File: src/rtl/am_demod_sequencer.sv
// rtl/am_demod_sequencer.sv - AM demodulator magnitude sequencer: shared-multiplier I^2+Q^2 and bit-serial sqrt
module am_demod_sequencer #(
    parameter int OUT_SHIFT = 7
) (
    input  logic        clk,
    input  logic        reset,
    input  logic        clkData,
    input  logic [7:0]  I_in,
    input  logic [7:0]  Q_in,
    output logic [15:0] d_out,
    output logic        d_valid,
    output logic        busy,
    output logic        overrun
);

    typedef enum logic [2:0] {IDLE, SQI, SQQ, SQRT, DONE} state_t;

    state_t      state_q, state_d;
    logic        clkData_q;
    logic [7:0]  i_q, i_d, q_q, q_d;
    logic [14:0] acc_q, acc_d;
    logic [15:0] rad_q, rad_d;
    logic [7:0]  root_q, root_d;
    logic [9:0]  rem_q, rem_d;
    logic [2:0]  iter_q, iter_d;
    logic [15:0] d_out_q, d_out_d;
    logic        d_valid_q, d_valid_d;
    logic        overrun_q, overrun_d;

    logic        sample_edge;
    logic [7:0]  mul_a;
    logic [15:0] mul_ext;
    logic [15:0] prod;
    logic [11:0] rem_sh;
    logic [11:0] trial;
    logic        trial_fits;
    logic [11:0] rem_diff;
    logic        unused_rem_hi;

    assign sample_edge = clkData & ~clkData_q;

    // Single shared multiplier; the operand mux picks I while squaring I, Q otherwise
    assign mul_a   = (state_q == SQI) ? i_q : q_q;
    assign mul_ext = {{8{mul_a[7]}}, mul_a};
    assign prod    = $unsigned($signed(mul_ext) * $signed(mul_ext));

    // Restoring sqrt step: bring down two radicand bits, try subtracting (4*root + 1)
    assign rem_sh     = {rem_q, rad_q[15:14]};
    assign trial      = {2'b00, root_q, 2'b01};
    assign trial_fits = (rem_sh >= trial);
    assign rem_diff   = trial_fits ? (rem_sh - trial) : rem_sh;
    // Remainder never exceeds 2*root, so the top two bits are always zero
    assign unused_rem_hi = ^rem_diff[11:10];

    // Next-state and datapath update for the sequencer
    always_comb begin
        state_d   = state_q;
        i_d       = i_q;
        q_d       = q_q;
        acc_d     = acc_q;
        rad_d     = rad_q;
        root_d    = root_q;
        rem_d     = rem_q;
        iter_d    = iter_q;
        d_out_d   = d_out_q;
        d_valid_d = 1'b0;
        overrun_d = sample_edge && (state_q != IDLE);
        case (state_q)
            IDLE: begin
                if (sample_edge) begin
                    i_d     = I_in;
                    q_d     = Q_in;
                    state_d = SQI;
                end
            end
            SQI: begin
                acc_d   = prod[14:0];
                state_d = SQQ;
            end
            SQQ: begin
                rad_d   = {1'b0, acc_q} + prod;
                root_d  = 8'd0;
                rem_d   = 10'd0;
                iter_d  = 3'd7;
                state_d = SQRT;
            end
            SQRT: begin
                rad_d  = {rad_q[13:0], 2'b00};
                root_d = {root_q[6:0], trial_fits};
                rem_d  = rem_diff[9:0];
                iter_d = iter_q - 3'd1;
                if (iter_q == 3'd0) begin
                    state_d = DONE;
                end
            end
            DONE: begin
                d_out_d   = {8'b0, root_q} << OUT_SHIFT;
                d_valid_d = 1'b1;
                state_d   = IDLE;
            end
            default: state_d = IDLE;
        endcase
    end

    // State and datapath registers; clkData_q resets high so a strobe already high is not an edge
    always_ff @(posedge clk) begin
        if (reset) begin
            state_q   <= IDLE;
            clkData_q <= 1'b1;
            i_q       <= 8'd0;
            q_q       <= 8'd0;
            acc_q     <= 15'd0;
            rad_q     <= 16'd0;
            root_q    <= 8'd0;
            rem_q     <= 10'd0;
            iter_q    <= 3'd0;
            d_out_q   <= 16'd0;
            d_valid_q <= 1'b0;
            overrun_q <= 1'b0;
        end else begin
            state_q   <= state_d;
            clkData_q <= clkData;
            i_q       <= i_d;
            q_q       <= q_d;
            acc_q     <= acc_d;
            rad_q     <= rad_d;
            root_q    <= root_d;
            rem_q     <= rem_d;
            iter_q    <= iter_d;
            d_out_q   <= d_out_d;
            d_valid_q <= d_valid_d;
            overrun_q <= overrun_d;
        end
    end

    assign d_out   = d_out_q;
    assign d_valid = d_valid_q;
    assign overrun = overrun_q;
    assign busy    = (state_q != IDLE);

endmodule

File: config.mk
export PLATFORM = ihp-sg13g2
export DESIGN_NAME = am_demod_sequencer
export DESIGN_NICKNAME = d
export VERILOG_FILES = /design/src/rtl/am_demod_sequencer.sv
export SDC_FILE = /design/constraint.sdc
export NUM_CORES = 1
export LEC_CHECK = 0
export BUFFER_PORTS_ARGS = -buffer_cell sg13g2_buf_1
export CAP_MARGIN = 0
export CORE_MARGIN = 25
export CORE_UTILIZATION = 45
export DETAILED_ROUTE_END_ITERATION = 10
export PLACE_DENSITY_LB_ADDON = 0.15
export SYNTH_ARGS = -nofsm -noshare
export SYNTH_HDL_FRONTEND = slang
export SYNTH_SLANG_ARGS = --single-unit
File: constraint.sdc
create_clock -name clk -period 7.62 [get_ports clk]
set_clock_uncertainty 0.05 [all_clocks]
set_input_delay 0.381 -clock clk [delete_from_list [all_inputs] [get_ports clk]]
set_output_delay 0.381 -clock clk [all_outputs]
set_load 0.02 [all_outputs]
==> results.yml, run 1 <==
place:
  gp_congestion: 0.541
  port_buffers: 29
  hpwl_um: 28800
  place_inst: 1364
sta:
  hold_violations: 0
  slew_headroom_pct: 80.1
  drv_slew: 0
  post-route-period-util_pct: 54.9
  rsz0062_at_grt: "false"
  period_minus_slack_ns: 4.19
  setup_viol: 0
  fmaxAchievable_ghz: 0.239
  drv_fanout: 1
  tns_ns: 0
  tightest_slew_ns: 0.500
global_route:
  grt_pass1_vias: 9136
  grt_pass1_wl_um: 56800
  grt_antenna_before_repair: 0
  overflow: 0
  grt_max_degree: 17
  grt_use_total_pct: 8.57
floorplan:
  io_pins: 38
  tap_cells: 0
  initial_utilization_pct: 46.2
  core.rowCount: 48
  dieArea_um2: 55500
  die_y_um: 236
  core_area_um2: 33500
  die_width_um: 236
run:
  drv_cap: 0
yosys:
  synth.avg_cell_area_um2: 12.3
  ys_ff_latch: 81
  synthDistinctLibCells: 42
  synthCells: 1264
  synth_warnings: 1
  synth_area_um2: 15500
  ys_seq_area_share_pct: 25.6
  synthFlopType: "dfrbpq_1"
clock_tree:
  insertion_delay_ns: 0.30
  path_clk_slew_ns: 0.03
  h-tree-depth: 4
  cts_tree: "done"
  ctsRootBufferMaster: "buf_8"
  post-cts-setup-buffers: 0
  cts.sink_count: 81
  cts_made_buffers: 17
  hold_buffers: 0
  ctsResizeCount: 0
  clk_path_buf_depth: 2
layout:
  drive_above_1_share_pct: 2.65
  n_fill_cell: 2088
  area_growth_pct: 7.88
  fin_cells: 1396
  postLayoutCoreUtil_pct: 49.8
  nNetsFinal: 1402
  n_antenna_cell: 0
worst_setup_path:
  critPathRequiredTime_ns: 7.73
  start_kind: "flop"
  path_max_fanout: 8
  crit_type: "reg2reg"
  worstPathArrival_ns: 4.29
  r2r_cells: 20
  crit_path_end_kind: "flop"
route:
  dr.pass1.iters: 4
  wl_metal3_um: 17100
  routed_via_density: 6.47
  drc: 0
  drt_first_iter_violations: 552
  drt-total-wl_um: 35300
  drt-wirelength-per-cell_um: 25.3
  wl_metal4_um: 1800
  vias: 9032
  wl_metal2_um: 16400
  ant_nets: 0
outcome:
  violations: "fanout limit"
  outcome: "finished with violations"
power:
  finalPower_mw: 1.26
  powerDensity_nw_per_um2: 75.6
  power.leakage_nw: 1100
  vdd_ir_drop_max_v: 0.00404
hold_path:
  min_path_type: "in2reg"
  holdPathStages: 3
## logic make-up after synthesis
logic type / synth area share (%)
and+or+nand+nor: 33.5
other: 0.0937
DFF: 25.6
muxes: 2.69
AOI/OAI and AO/OA: 22.5
buffers and inverters: 9.24
xor gates and xnor gates: 6.28
## metal layers
metal | vias to the layer above | share of wire (%) | track usage (%)
Metal5 | - | 0.091 | 0
Metal2 | 4099 | 46 | 19.8
Metal1 | 4642 | - | -
Metal3 | 285 | 48 | 14.7
Metal4 | 6 | 5.1 | 0.277
## cell usage in the layout (no fill, tap or decap), drive strengths merged, types with 39 or more instances in the layout
cell and instances:
nand2 186, buf 156, a21oi 129, nor2 117, o21ai 100, dfrbpq 81, tiehi 81, nand3 67
inv 48, a221oi 42, nor3 42, xnor2 40, a22oi 39
## critical path, cell delays in order, from the launching register on
cell,delay [ns]
dfrbpq_1,0.22
buf_1,0.15
inv_2,0.06
buf_1,0.18
buf_1,0.18
nand3_1,0.36
and2_1,0.21
a221oi_1,0.22
o21ai_1,0.22
a22oi_1,0.21
nor2_2,0.10
xor2_1,0.24
a22oi_1,0.29
a21o_1,0.19
a22oi_1,0.11
nor2_1,0.06
a221oi_1,0.25
nand2_1,0.12
a221oi_1,0.34
a21oi_1,0.14
a221oi_1,0.15
## cell usage after synthesis, types with 13 or more instances
cell type	instances	share of area, %
a21o_1	28	2.3
a21oi_1	127	7.4
a221oi_1	42	3.9
a22oi_1	39	2.7
and2_1	28	1.6
buf_1	67	3.1
buf_2	40	2.3
dfrbpq_1	81	26
inv_1	32	1.1
mux2_1	23	2.7
nand2_1	181	8.5
nand2b_1	22	1.3
nand3_1	67	3.9
nand4_1	20	1.4
nor2_1	113	5.3
nor2b_1	22	1.3
nor3_1	41	2.4
nor4_1	15	1.1
o21ai_1	100	5.9
or2_1	15	0.88
or3_1	13	1.1
xnor2_1	40	3.7
xor2_1	27	2.5
## path summary, 6_finish.rpt
check	startpoint	to	slack (ns)
max reg2reg	state_q[2]	rad_q[15]	3.43
min reg2reg	rad_q[9]	rad_q[9]	0.25
min	I_in[2]	i_q[2]	0.19
max	state_q[2]	rad_q[15]	3.43
## sequential cells by signal, indices dropped and copies added, names as in the netlist, 3 cells and up
register  count
acc_q        14
d_out         8
i_q           8
iter_q        3
q_q           8
rad_q        16
rem_q        10
root_q        8
state_q       3
## per-stage QoR
stage                     hold WS, ns  area, um2  worst slack [ns]
after floorplan                 0.223      16100              4.57
after global placement          0.235      15900              3.60
after detailed placement        0.242      15900              3.53
after CTS                       0.146      16700              3.52
after global routing            0.154      16700              3.00
final                           0.194      16700              3.43
## area by class of cell
| class | count | area [um2] | area share (%) |
|---|---|---|---|
| Multi-Input combinational cell | 1022 | 10100 | 60.3 |
| Sequential cell | 81 | 3970 | 23.7 |
| Timing Repair Buffer | 139 | 1010 | 6.04 |
| Clock buffer | 17 | 749 | 4.48 |
| Tie cell | 89 | 646 | 3.86 |
| Inverter | 33 | 181 | 1.09 |
| Clock inverter | 15 | 81.6 | 0.488 |
## power breakdown
group	switching (mW)	internal [mW]	total [mW]
registers	0.00800	0.592	0.600
logic	0.128	0.0693	0.197
clock network	0.145	0.320	0.466
Note: power is estimated with default switching activity, not from simulation.
==> run 2, diff against run 1 <==
Clock period 7.62 ns to 3.6 ns, I/O delays scaled along.
==> run 2 against run 1 <==
Effect of this change: the flow still finishes with violations (fanout limit); count of clock-buffer cells in the layout unchanged; critical path depth up 1; fmax up 23%; cell area up 9.4%; critical path type unchanged; critical endpoint is now rad_q[14].
==> results.yml, run 2 (synthesis results as in run 1) <==
outcome:
  outcome: "finished with violations"
  violations: "fanout limit"
power:
  switchingPower_mw: 0.617
  powerDensity_nw_per_um2: 150
  pwr-share-clk_pct: 36.2
  vdd_ir_drop_max_v: 0.00429
  power.leakage_nw: 1020
  p_sw_share_pct: 22.5
  seqPwrFrac_pct: 46.4
  pwr-share-comb_pct: 17.5
  finalPower_mw: 2.74
  p_int_mw: 2.12
route:
  wl_metal2_um: 17000
  wl_metal3_um: 17100
  drt-wirelength-per-cell_um: 23.8
  drt_first_iter_violations: 689
  wl_metal4_um: 2580
  highest_layer: "Metal5"
  dr.pass1.iters: 5
  drc: 0
  vias: 9760
  drt-total-wl_um: 36800
  routed_via_density: 6.33
  ant_nets: 0
layout:
  nNetsFinal: 1549
  multi_input_area_um2: 10200
  largest_register: "rad_q"
  regArea_um2: 3980
  area_growth_pct: 18.0
  fin_cells: 1543
  top_regs: "rad_q: 16 flops, acc_q: 14 flops, rem_q: 10 flops"
  n_antenna_cell: 0
  postLayoutCoreUtil_pct: 54.5
  n_fill_cell: 2048
  largest_register_ffs: 16
  drive_above_1_share_pct: 8.43
  mostFrequentLayoutCells: "206 x buf_1, 178 x nand2_1, 124 x a21oi_1"
  final_common_cell: "buf_1"
global_route:
  grt_antenna_before_repair: 0
  overflow: 0
  grt_max_degree: 17
  grt_pass1_vias: 9151
  grt_use_total_pct: 8.55
  grt_pass1_wl_um: 56500
sta:
  slew_headroom_pct: 87.1
  drv_slew: 0
  post-route-period-util_pct: 94.7
  fin_hold_ws_ns: 0.0351
  hold_violations: 0
  period_minus_slack_ns: 3.41
  fmaxAchievable_ghz: 0.293
  tightest_slew_ns: 0.324
  worst_slack_ns: 0.190
  setup_viol: 0
  drv_fanout: 1
  rsz0062_at_grt: "true"
place:
  place_inst: 1407
  pre_cts_ws_ns: -0.0360
  port_buffers: 29
  hpwl_um: 29200
  gp_congestion: 0.561
clock_tree:
  cts.sink_count: 81
  cts_tree: "done"
  ctsRootBufferMaster: "buf_8"
  cts_made_buffers: 17
  insertion_delay_ns: 0.30
  path_clk_slew_ns: 0.03
  clk_path_buf_depth: 2
  h-tree-depth: 4
worst_setup_path:
  crit_type: "reg2reg"
  path_buf_inv: 4
  crit_chain: "nor2b_2 > nand3_1 > buf_1 > a221oi_1 > nor3_2 > buf_1 > or3_1 > buf_2 > and4_1 > nor4_2 > xnor2_1 > xnor2_1 > nand3_1 > a22oi_1 > nor2_1 > a221oi_1 > nand2_1 > a221oi_1 > buf_2 > a21o_1 > and4_1"
  cp_slowest_stage_delay_ns: 0.25
  critPathRequiredTime_ns: 3.73
  crit_path_end_kind: "flop"
  ff2ff_setup_slack_ns: 0.19
  path_common_cell: "a221oi_1"
  worstPathArrival_ns: 3.54
  critPathSlowestCell: "a221oi_1"
  critPathTopFamily: "simple AND/OR/NAND/NOR gates"
  path_max_fanout: 6
  start_kind: "flop"
floorplan:
  initial_utilization_pct: 46.2
  tap_cells: 0
  die_y_um: 236
  die_width_um: 236
  dieArea_um2: 55500
  core_area_um2: 33500
  core.rowCount: 48
  io_pins: 38
hold_path:
  min_path_type: "in2reg"
run:
  drv_cap: 0
## run 2: cell count changes in the layout (fill, tap and decap cells not counted), sizes merged
cell         previous run  this run
dlygate4sd3             0        16
buf                   156       287
## run 2: area by class of cell
type	instances	area share, %
clock inverter	15	0.446
sequential	81	21.8
clock buffer	17	4.10
multi-input combinational	1022	55.7
tie	89	3.53
timing repair buffer	286	13.5
inverter	33	0.992
## run 2: metrics by stage
stage	cell area, um2	setup TNS [ns]
after floorplan	16100	0
after global placement	16200	0
after detailed placement	16200	-0.0842
after CTS	17300	0
after global routing	18300	-0.202
final	18300	0
## run 2: per-layer routing
metal | vias to the layer above | global-route usage, %
Metal1 | 4931 | -
Metal2 | 4422 | 20.2
Metal3 | 397 | 14.5
Metal4 | 10 | 0.0791
Metal5 | - | 0
## run 2: power by group through the flow
stage | Sequential [mW] | Clock (mW) | Combinational [mW]
floorplan | 1.27 | 0 | 0.348
global placement | 1.28 | 0 | 0.423
detailed placement | 1.28 | 0 | 0.423
CTS | 1.27 | 1.01 | 0.435
global route | 1.27 | 1.05 | 0.526
finish | 1.27 | 0.992 | 0.479
## run 2: final timing paths
kind	start	end	cells after the start
max reg2reg	state_q[0]	rad_q[14]	21
min	clkData	clkData_q	2
min reg2reg	acc_q[2]	acc_q[2]	2
max	state_q[0]	rad_q[14]	21
## run 2: timing repair
action                                  in CTS  in global routing
setup buffers                                1                 87
resized for setup                            0                 71
hold buffers                                16                  0
endpoints found under the setup margin       3                  6
endpoints found under the hold margin       16                  0
pin swaps                                    2                 67
==> run 3, diff against run 2 <==
Settings changed: CTS_BUF_LIST from default to sg13g2_buf_4, SETUP_SLACK_MARGIN from default to 0.1.
==> run 3 against run 2 <==
Effect of this change: the flow still finishes with violations (fanout limit); count of clock-buffer cells in the layout unchanged; final cell count up 0.84%; flip-flop and latch count unchanged; first-iteration DRC count up 2.6%; clock power down 59%; combinational power up 0.8%; cell area down 2.3%; global-route usage about the same; hold slack better by 0.0064 ns; power down 21%; register-to-register slack better by 0.09 ns.
==> results.yml, run 3 (synthesis results as in run 1) <==
sta:
  setup_viol: 0
  fmaxAchievable_ghz: 0.301
  hold_violations: 0
  tns_ns: 0
  drv_fanout: 1
  slew_headroom_pct: 86.6
  rsz0062_at_grt: "true"
  drv_slew: 0
  worst_slack_ns: 0.280
  period_minus_slack_ns: 3.32
  fin_hold_ws_ns: 0.0415
  tightest_slew_ns: 0.336
  post-route-period-util_pct: 92.2
clock_tree:
  clk_path_buf_depth: 2
  cts.sink_count: 81
  path_clk_slew_ns: 0.05
  cts_tree: "done"
  ctsRootBufferMaster: "buf_4"
  cts_made_buffers: 17
  insertion_delay_ns: 0.30
  h-tree-depth: 4
layout:
  fin_cells: 1556
  n_antenna_cell: 0
  largest_register_ffs: 16
  largest_register: "rad_q"
  mostFrequentLayoutCells: "217 x buf_1, 177 x nand2_1, 124 x a21oi_1"
  nNetsFinal: 1562
  area_growth_pct: 15.3
  top_regs: "rad_q: 16 flops, acc_q: 14 flops, rem_q: 10 flops"
  final_common_cell: "buf_1"
  drive_above_1_share_pct: 8.61
hold_path:
  min_path_type: "in2reg"
place:
  place_inst: 1407
  gp_congestion: 0.561
  hpwl_um: 29200
  pre_cts_ws_ns: -0.0360
  port_buffers: 29
floorplan:
  initial_utilization_pct: 46.2
  die_width_um: 236
  die_y_um: 236
  core.rowCount: 48
  core_area_um2: 33500
  tap_cells: 0
  dieArea_um2: 55500
  io_pins: 38
route:
  dr.pass1.iters: 5
  drt-wirelength-per-cell_um: 23.8
  drc: 0
  routed_via_density: 6.29
  vias: 9781
  drt_first_iter_violations: 707
  drt-total-wl_um: 37000
  ant_nets: 0
global_route:
  top_usage_layer: "Metal2"
  overflow: 0
  grt_antenna_before_repair: 0
  use_metal2_pct: 20.2
  grt_use_total_pct: 8.55
  grt_pass1_vias: 9218
  grt_pass1_wl_um: 56600
  grtUsagemetal4_pct: 0.0791
  use_metal3_pct: 14.5
  grt_max_degree: 17
worst_setup_path:
  critPathRequiredTime_ns: 3.73
  cp_slowest_stage_delay_ns: 0.28
  path_buf_inv: 3
  crit_path_end_kind: "flop"
  path_max_fanout: 5
  crit_chain: "nor2b_2 > buf_8 > nand3_1 > a221oi_1 > a221oi_1 > o21ai_1 > a22oi_1 > buf_2 > o21ai_1 > nand3_1 > and4_1 > o21ai_1 > nand4_1 > a221oi_1 > a221oi_1 > nor2_1 > a221oi_1 > buf_2 > o21ai_1 > and4_1"
  critPathTopFamily: "compound AO/OA/AOI/OAI gates"
  start_kind: "flop"
  crit_type: "reg2reg"
  worstPathArrival_ns: 3.45
  path_common_cell: "a221oi_1"
  critPathSlowestCell: "a221oi_1"
run:
  drv_cap: 0
outcome:
  outcome: "finished with violations"
  violations: "fanout limit"
power:
  vdd_ir_drop_max_v: 0.00243
  powerDensity_nw_per_um2: 121
  power.leakage_nw: 1030
-- run 3: cell count changes in the layout (fill, tap and decap cells not counted), moves of 2 or more --
cell / change
dfrbpq_2: +2
dfrbpq_1: -2
buf_4: +15
buf_1: +11
buf_8: -2
buf_16: -16
buf_2: +5
-- run 3: final timing paths --
| kind | from | endpoint | slack, ns | cells past startpoint |
|---|---|---|---|---|
| max | state_q[0] | rad_q[14] | 0.28 | 20 |
| min | clkData | clkData_q | 0.04 | 2 |
| min reg2reg | rad_q[1] | rad_q[1] | 0.25 | 2 |
| max reg2reg | state_q[0] | rad_q[14] | 0.28 | 20 |
-- run 3: repair_timing --
action                                  in CTS  in global routing
pin swaps                                    9                 74
endpoints found under the hold margin       16                  0
hold buffers                                16                  0
setup buffers                               15                 86
endpoints found under the setup margin       4                  6
resized for setup                            0                 72
-- run 3: cell type report --
class                           count  area [um2]
Fill cell                        2084       15700
Timing Repair Buffer              299        2540
Sequential cell                    81        3980
Multi-Input combinational cell   1022       10200
Clock inverter                     15        81.6
Clock buffer                       17         247
Inverter                           33         183
Tie cell                           89         646
-- run 3: metal layers --
metal / wire length (um) / up-vias / part of all wire (%)
Metal4: 2440 / 4 / 6.6
Metal5: 53 / - / 0.14
Metal2: 17500 / 4425 / 47
Metal3: 17000 / 399 / 46
Metal1: - / 4953 / -
-- run 3: per-stage QoR --
stage / instance area (um2) / util (%) / total power [mW]
6_report: 17900 / 53.3 / 2.16
4_1_cts: 17000 / 50.6 / 2.13
5_1_grt: 17900 / 53.3 / 2.26
3_5_place_dp: 16200 / 48.4 / 1.70
2_1_floorplan: 16100 / - / 1.62
3_3_place_gp: 16200 / 48.4 / 1.70
-- run 3: power breakdown --
group          switching, mW  internal [mW]  total [mW]
combinational          0.289          0.194       0.483
sequential            0.0172           1.25        1.26
clock                  0.224          0.185       0.410
total                  0.531           1.63        2.16
